## src/rtl/pipe_ctrl_pkg.sv

```systemverilog
// Shared types and constants for the pipeline hazard controller.
package pipe_ctrl_pkg;

    localparam int REG_W = 5;
    localparam logic [REG_W-1:0] REG_ZERO = '0;

    typedef enum logic [1:0] {
        RUN       = 2'd0,
        LU_BUBBLE = 2'd1,
        MEM_WAIT  = 2'd2
    } state_e;

endpackage

```

## src/rtl/pipe_hazard_ctrl_sat_counter.sv

```systemverilog
// Saturating up-counter with synchronous clear; clear wins over increment.
module sat_counter #(
    parameter int W = 32
) (
    input  logic         clk,
    input  logic         rst_n,
    input  logic         clr,
    input  logic         inc,
    output logic [W-1:0] cnt
);

    logic [W-1:0] cnt_q;
    logic [W-1:0] cnt_d;

    always_comb begin
        cnt_d = cnt_q;
        if (clr) begin
            cnt_d = '0;
        end else if (inc && (cnt_q != {W{1'b1}})) begin
            cnt_d = cnt_q + 1'b1;
        end
    end

    always_ff @(posedge clk) begin
        if (!rst_n) begin
            cnt_q <= '0;
        end else begin
            cnt_q <= cnt_d;
        end
    end

    assign cnt = cnt_q;

endmodule

```

## src/rtl/pipe_hazard_ctrl.sv

```systemverilog
// Hazard/sequencing controller for the 5-stage pipe: load-use stall, jump squash,
// memory-wait freeze with timeout flag, and saturating stall/flush counters.
module pipe_hazard_ctrl
    import pipe_ctrl_pkg::*;
#(
    parameter int CNT_W       = 32,
    parameter int MEM_TIMEOUT = 64,
    parameter int TO_W        = 8
) (
    input  logic             clk,
    input  logic             rst_n,
    input  logic [4:0]       id_rs,
    input  logic [4:0]       id_rt,
    input  logic             id_uses_rt,
    input  logic [4:0]       ex_rt,
    input  logic             ex_memtoreg,
    input  logic             ex_regwr,
    input  logic             ex_jump_taken,
    input  logic             mem_req,
    input  logic             mem_ready,
    input  logic             cnt_clr,
    output logic             pc_hold,
    output logic             ifid_hold,
    output logic             ifid_flush,
    output logic             idex_hold,
    output logic             idex_flush,
    output logic             exmem_hold,
    output logic             mem_err,
    output logic [CNT_W-1:0] stall_cnt,
    output logic [CNT_W-1:0] flush_cnt,
    output logic [1:0]       state
);

    localparam logic [TO_W-1:0] TO_MAX = TO_W'(MEM_TIMEOUT);

    state_e          state_q;
    state_e          state_d;
    logic [TO_W-1:0] to_q;
    logic [TO_W-1:0] to_d;
    logic            mem_err_q;
    logic            mem_err_d;

    logic freeze;
    logic lu;
    logic in_run;
    logic jump_flush;
    logic any_hold;

    assign freeze = mem_req & ~mem_ready;
    assign lu     = ex_memtoreg & ex_regwr & (ex_rt != REG_ZERO) &
                    ((ex_rt == id_rs) | (id_uses_rt & (ex_rt == id_rt)));
    // The unused encoding 3 behaves like RUN until the next edge recovers it.
    assign in_run = (state_q != LU_BUBBLE) && (state_q != MEM_WAIT);

    always_comb begin
        pc_hold    = 1'b0;
        ifid_hold  = 1'b0;
        ifid_flush = 1'b0;
        idex_hold  = 1'b0;
        idex_flush = 1'b0;
        exmem_hold = 1'b0;
        jump_flush = 1'b0;
        if (!rst_n) begin
            ifid_flush = 1'b1;
            idex_flush = 1'b1;
        end else if (freeze) begin
            pc_hold    = 1'b1;
            ifid_hold  = 1'b1;
            idex_hold  = 1'b1;
            exmem_hold = 1'b1;
        end else if (ex_jump_taken) begin
            ifid_flush = 1'b1;
            idex_flush = 1'b1;
            jump_flush = 1'b1;
        end else if (lu && in_run) begin
            pc_hold    = 1'b1;
            ifid_hold  = 1'b1;
            idex_flush = 1'b1;
        end
    end

    always_comb begin
        state_d = RUN;
        if (freeze) begin
            state_d = MEM_WAIT;
        end else if (in_run && !ex_jump_taken && lu) begin
            state_d = LU_BUBBLE;
        end
    end

    // The wait counter tracks consecutive frozen edges, including the one entering MEM_WAIT.
    always_comb begin
        to_d = '0;
        if (freeze) begin
            to_d = (to_q == TO_MAX) ? to_q : to_q + 1'b1;
        end
        mem_err_d = mem_err_q | (to_d == TO_MAX);
    end

    always_ff @(posedge clk) begin
        if (!rst_n) begin
            state_q   <= RUN;
            to_q      <= '0;
            mem_err_q <= 1'b0;
        end else begin
            state_q   <= state_d;
            to_q      <= to_d;
            mem_err_q <= mem_err_d;
        end
    end

    assign any_hold = pc_hold | ifid_hold | idex_hold | exmem_hold;

    sat_counter #(.W(CNT_W)) u_stall_cnt (
        .clk   (clk),
        .rst_n (rst_n),
        .clr   (cnt_clr),
        .inc   (any_hold),
        .cnt   (stall_cnt)
    );

    sat_counter #(.W(CNT_W)) u_flush_cnt (
        .clk   (clk),
        .rst_n (rst_n),
        .clr   (cnt_clr),
        .inc   (jump_flush),
        .cnt   (flush_cnt)
    );

    assign mem_err = mem_err_q;
    assign state   = state_q;

endmodule

```

## config.mk

```make
export PLATFORM = ihp-sg13g2
export DESIGN_NAME = pipe_hazard_ctrl
export DESIGN_NICKNAME = d
export VERILOG_FILES = /design/src/rtl/pipe_ctrl_pkg.sv /design/src/rtl/pipe_hazard_ctrl_sat_counter.sv /design/src/rtl/pipe_hazard_ctrl.sv
export SDC_FILE = /design/constraint.sdc
export NUM_CORES = 1
export LEC_CHECK = 0
export BUFFER_PORTS_ARGS = -buffer_cell sg13g2_buf_2
export CAP_MARGIN = 20
export CORE_ASPECT_RATIO = 1.2
export CORE_MARGIN = 24
export CORE_UTILIZATION = 23
export DETAILED_ROUTE_END_ITERATION = 7
export PLACE_DENSITY_LB_ADDON = 0.05
export SLEW_MARGIN = 20
export SYNTH_ARGS = -nofsm -noshare
export SYNTH_HDL_FRONTEND = slang
export SYNTH_HIERARCHICAL = 1
export SYNTH_SLANG_ARGS = --single-unit
```

## constraint.sdc

```tcl
create_clock -name clk -period 2 [get_ports clk]
set_input_delay 0.4 -clock clk [delete_from_list [all_inputs] [get_ports clk]]
set_output_delay 0.4 -clock clk [all_outputs]
set_load 0.1 [all_outputs]
```

==> results of run 1 <==
worst register-to-register path: stages, from the launching register on:
cell and delay [ps]:
dfrbpq_1 260, nand4_1 250, nor4_2 410, buf_1 210, a21oi_2 130, a21o_1 150
a21oi_1 60
stage by stage:
stage	hold slack (ps)	utilization [%]	area (µm²)	std cells	TNS (ps)
final	323.9	30.75	10120	678	0
after detailed placement	324.0	28.16	9273	646	-285.4
after global routing	330.4	30.75	10120	678	0
after global placement	315.9	28.16	9273	646	-318.7
after CTS	320.2	30.75	10120	678	0
after floorplan	305.1	-	8292	539	-3788
state kept, by name, summed over array words and instances (netlist names):
name,flops
u_flush_cnt/cnt,32
to_q,8
u_stall_cnt/cnt,32
state,2
mem_err,1
cell families after synthesis:
group / count (synthesis) / synth area share, %
AND/OR/NAND/NOR: 226 / 29.68
AO/OA/AOI/OAI: 89 / 11.34
flip-flops: 75 / 47.44
XOR/XNOR: 36 / 6.746
buffers and inverters: 32 / 3.116
multiplexers: 6 / 1.405
other: 3 / 0.2811
final cells by class:
type	instances	area, µm²	share of cell area [%]
Sequential cell	75	3678	36.33
Inverter	17	92.53	0.9140
Clock inverter	5	27.22	0.2688
Multi-Input combinational cell	357	3819	37.72
Clock buffer	27	821.9	8.118
Tie cell	75	544.3	5.376
Timing Repair Buffer	122	1141	11.27
worst max-delay path by stage:
stage	startpoint	endpoint	slack (ps)
floorplan	ex_rt[2]	u_stall_cnt/cnt[11]	-220
global placement	ex_rt[2]	u_stall_cnt/cnt[6]	-80
detailed placement	ex_rt[2]	u_stall_cnt/cnt[6]	-80
CTS	ex_rt[2]	pc_hold	110
global route	ex_rt[2]	pc_hold	20
finish	ex_rt[2]	pc_hold	130
layout by cell type, fill, tap and decap left out, types with 3 or more instances in the layout:
master,synthesis,routed
a21o_1,5,5
a21oi_1,45,44
a21oi_2,4,5
a221oi_1,3,3
and2_1,13,12
and3_1,7,7
and4_1,8,8
buf_1,8,34
buf_16,0,18
buf_2,2,95
dfrbpq_1,75,73
inv_1,17,22
mux2_1,6,6
nand2_1,17,16
nand2b_1,11,11
nand3_1,28,28
nand4_1,32,32
nor2_1,45,45
nor3_1,15,15
nor3_2,3,3
nor4_1,11,11
nor4_2,8,8
o21ai_1,28,28
or2_1,3,3
or3_1,16,16
or3_2,4,4
tiehi,3,75
xnor2_1,26,26
xor2_1,10,10
power breakdown:
part	switching, mW	internal (mW)
clock	0.557	1.26
sequential	0.00268	2.03
combinational	0.0868	0.0416
total	0.646	3.34
per-layer routing:
layer   vias up  track usage (%)
Metal1     2091                -
Metal2     1734            11.92
Metal3       12            7.692
Metal4        0                0
Metal5        -                0
==> flow_summary.json, run 1 <==
{
  "status": "finished, violations left",
  "violations": "max-fanout violations",
  "dieWidth_um": 215.5,
  "clock.fmax_ghz": 0.5356,
  "synth_top_area_share_pct": 47.44,
  "path_max_fanout": 8,
  "clockBufferDepth": 2,
  "grt.overflow.total": 0,
  "cpLargestDelayFamily": "buffers and inverters",
  "dr_wl_metal3_um": 8308,
  "synth_common_cells": "dfrbpq_1 (75), a21oi_1 (45), nor2_1 (45)",
  "arrival_ps": 1470,
  "reg2reg_from": "u_stall_cnt/cnt[14]",
  "die-area_um2": 53670,
  "clock_skew_ps": 13.44,
  "rsz0062_at_grt": "false",
  "vias": 3837,
  "clk_pin_slew_ps": 30,
  "pin_count": 97,
  "area_growth_pct": 30.71,
  "fin_crit_sh_pct": 93.36,
  "irDropWorstVdd_v": 0.002667,
  "hold_start": "u_stall_cnt/cnt[4]",
  "path_class": "input pin to output pin",
  "crit_path_start_kind": "input pin",
  "post_synth.cell_area_avg_um2": 16.59,
  "crit_cells": 8,
  "r2r.worst_path.cells": 6,
  "worstReg2RegEnd": "u_stall_cnt/cnt[6]",
  "cts_tree": "done",
  "highest_layer": "Metal4",
  "cts.sinks": 75,
  "die_y_um": 249.0,
  "fin_nets": 689,
  "wirelength_um": 18500,
  "wl_per_cell_um": 27.28,
  "ys_types": 34,
  "n_tap_cell": 0,
  "core_area_um2": 32930,
  "cts-root-buf": "buf_8",
  "worst-path-buf-inv": 3,
  "finalMaxSlewViolations": 0,
  "synth_ff_type": "dfrbpq_1",
  "port_buffers": 96,
  "wl_metal2_um": 10160,
  "tightest_slew_ps": 506.4,
  "grt_use_total_pct": 4.801,
  "power_density_nw_per_um2": 393.5,
  "max_stage_delay_ps": 200,
  "synthCells": 467,
  "r2r_setup_slack_ps": 390,
  "power_leakage_nw": 1464,
  "crit_required_ps": 1600,
  "fin_ws_ps": 132.8,
  "setup_violations": 0,
  "drive_gt1_share_pct": 20.94,
  "cts_resized": 1,
  "total_power_mw": 3.984,
  "fillers": 2226,
  "cts_max_level": 4,
  "fin_crit_ps": 1867,
  "cts_inserted_buffers": 17,
  "dp_slack_ps": -75.47,
  "worst_path_max_delay_cell": "buf_2",
  "syn-cell-area_um2": 7746,
  "crit_path_frequent_cell": "buf_2",
  "yosys.area.top_type": "dfrbpq_1",
  "firstDrtPassIters": 4,
  "grt_pass1_vias": 3944,
  "max_slew_margin_pct": 79.80,
  "grt_start_max_net_pins": 17,
  "min_path_cells": 2,
  "insertion_delay_ps": 300,
  "synth_seq_cells": 75,
  "hold_end": "u_stall_cnt/cnt[4]",
  "yosys_warnings": 5,
  "hold_path.class": "register to register",
  "gp_congestion": 0.5412,
  "antenna_found_initial": 0,
  "hold_buffers": 0,
  "cap_violations": 0,
  "synth_most_common_cell": "dfrbpq_1",
  "route.metal4.wl_um": 29,
  "grt_pass1_wl_um": 28400,
  "synth_seq_area_share_pct": 47.44,
  "start_util_pct": 23.52,
  "post-cts-setup-buffer-count": 0,
  "crit_path_end_kind": "output pin",
  "worstPathCellList": "buf_2 > xor2_1 > nor4_1 > a22oi_1 > or3_1 > a21oi_2 > buf_2 > buf_16",
  "ant_nets": 0,
  "hpwl_um": 14430,
  "drtIter0Drc": 257,
  "hold_viol_final": 0,
  "viasPerCell": 5.659,
  "drv_fanout": 1,
  "n_antenna_cell": 0,
  "synth_area_leaders": "dfrbpq_1 (47%), a21oi_1 (5.3%), xnor2_1 (4.9%)",
  "drc": 0,
  "rows": 52
}
(Power assumes the default switching activity.)
==> run 2: changes to the inputs <==
--- a/config.mk
+++ b/config.mk
@@ -9,7 +9,7 @@
 export CAP_MARGIN = 20
 export CORE_ASPECT_RATIO = 1.2
 export CORE_MARGIN = 24
-export CORE_UTILIZATION = 23
+export CORE_UTILIZATION = 35
 export DETAILED_ROUTE_END_ITERATION = 7
 export PLACE_DENSITY_LB_ADDON = 0.05
 export SLEW_MARGIN = 20
==> run 2 against run 1 <==
Compared with the run above:
- the flow still finishes with violations (max-fanout violations)
- sequential share of layout area hardly changed
- die area is 28% lower
- cell count is 0.59% lower
- final area is 0.11% lower
- flip-flop and latch count stayed put
- critical path type unchanged
- critical endpoint unchanged
- largest cell class unchanged
- largest power group unchanged
- highest routed layer unchanged
==> flow_summary.json, run 2 (same netlist as run 1, synthesis figures left out) <==
{
  "status": "finished, violations left",
  "violations": "max-fanout violations",
  "core_area_um2": 21490,
  "clock_skew_ps": 7.314,
  "gp_congestion": 0.5219,
  "cap_violations": 0,
  "n_tap_cell": 0,
  "n_antenna_cell": 0,
  "antenna_found_initial": 0,
  "hold_viol_final": 0,
  "wirelength_um": 16700,
  "clk_pin_slew_ps": 30,
  "cts_inserted_buffers": 17,
  "final_cell_mix": "buf_2 (96), tiehi (75), dfrbpq_1 (73)",
  "final_common_cell": "buf_2",
  "tightest_slew_ps": 374.8,
  "multi_input_area_um2": 3819,
  "area_growth_pct": 30.57,
  "cts.sinks": 75,
  "grt_pass1_vias": 3874,
  "die-area_um2": 38770,
  "fin_crit_ps": 1844,
  "cts-root-buf": "buf_8",
  "drc": 0,
  "power_leakage_nw": 758.7,
  "vias": 3906,
  "cpLargestDelayFamily": "buffers and inverters",
  "cts_tree": "done",
  "clock.fmax_ghz": 0.5422,
  "drtIter0Drc": 203,
  "dieWidth_um": 183.8,
  "worst-path-buf-inv": 3,
  "seq_area_um2": 3678,
  "crit_path_frequent_cell": "buf_2",
  "irDropWorstVdd_v": 0.005703,
  "firstDrtPassIters": 5,
  "crit_required_ps": 1600,
  "fin_crit_sh_pct": 92.22,
  "setup_violations": 0,
  "path_max_fanout": 8,
  "total_power_mw": 3.949,
  "start_util_pct": 36.04,
  "hpwl_um": 13160,
  "grt.overflow.total": 0,
  "ant_nets": 0,
  "post-cts-setup-buffer-count": 0,
  "final_core_util_pct": 47.06,
  "grt_use_total_pct": 6.009,
  "wl_per_cell_um": 24.77,
  "viasPerCell": 5.795,
  "crit_path_end_kind": "output pin",
  "rows": 42,
  "cts_max_level": 4,
  "path_class": "input pin to output pin",
  "worstPathCellList": "buf_2 > xor2_1 > nor4_1 > a22oi_1 > or3_1 > a21oi_2 > buf_2 > buf_16",
  "pin_count": 97,
  "arrival_ps": 1440,
  "drv_fanout": 1,
  "hold_path.class": "register to register",
  "drive_gt1_share_pct": 21.36,
  "max_slew_margin_pct": 85.05,
  "insertion_delay_ps": 300,
  "die_y_um": 211.0,
  "crit_path_start_kind": "input pin",
  "power_density_nw_per_um2": 390.5,
  "fin_nets": 685,
  "clockBufferDepth": 2,
  "finalMaxSlewViolations": 0,
  "rsz0062_at_grt": "false",
  "worst_path_max_delay_cell": "or3_1",
  "fillers": 1291,
  "max_stage_delay_ps": 190,
  "port_buffers": 96,
  "grt_start_max_net_pins": 17,
  "grt_pass1_wl_um": 26350
}
-- run 2: worst paths after layout --
| path | startpoint | end | slack [ps] | cells past startpoint |
|---|---|---|---|---|
| worst max register to register | state[1] | u_stall_cnt/cnt[26] | 400 | 11 |
| worst min-delay path | u_stall_cnt/cnt[4] | u_stall_cnt/cnt[4] | 320 | 2 |
| worst min register to register | u_stall_cnt/cnt[4] | u_stall_cnt/cnt[4] | 320 | 2 |
| worst max-delay path | ex_rt[2] | pc_hold | 160 | 8 |
-- run 2: tightest hold or removal path, stage by stage (launching register included) --
cell	delay, ps
dfrbpq_1	200
a21oi_1	60
nor3_1	40
-- run 2: final cells by class --
type | count | area share [%]
repair buffers | 118 | 11.18
clock inverters | 5 | 0.2691
clock buffers | 27 | 8.127
flip-flops and latches | 75 | 36.37
inverters | 17 | 0.9150
multi-input cells | 357 | 37.76
tie cells | 75 | 5.382
-- run 2: layer usage --
| layer | track usage (%) | wire length, µm | vias up |
|---|---|---|---|
| Metal1 | - | - | 2082 |
| Metal2 | 16.35 | 9728 | 1764 |
| Metal3 | 8.537 | 6688 | 60 |
| Metal4 | 0 | 278 | 0 |
| Metal5 | 0 | 0 | - |
-- run 2: repair_timing --
action | 4_1_cts | 5_1_grt
resized for setup | 0 | 1
endpoints found under the setup margin | 0 | 2
hold buffers | 0 | 0
-- run 2: report_power, final --
part	total (mW)	internal, mW	switching (mW)
logic	0.126	0.0415	0.0847
registers	2.04	2.03	0.00270
clock network	1.79	1.26	0.526
-- run 2: stage by stage --
| stage | instances | setup TNS [ps] | hold WS [ps] | setup slack (ps) | cell area (µm²) |
|---|---|---|---|---|---|
| final | 674 | 0 | 319.8 | 155.5 | 10110 |
| after global routing | 674 | 0 | 321.5 | 37.99 | 10110 |
| after floorplan | 539 | -3788 | 305.1 | -215.1 | 8292 |
| after detailed placement | 642 | -98.65 | 320.7 | -37.26 | 9263 |
| after global placement | 642 | -11.81 | 317.4 | -6.580 | 9263 |
| after CTS | 674 | 0 | 304.9 | 31.85 | 10110 |
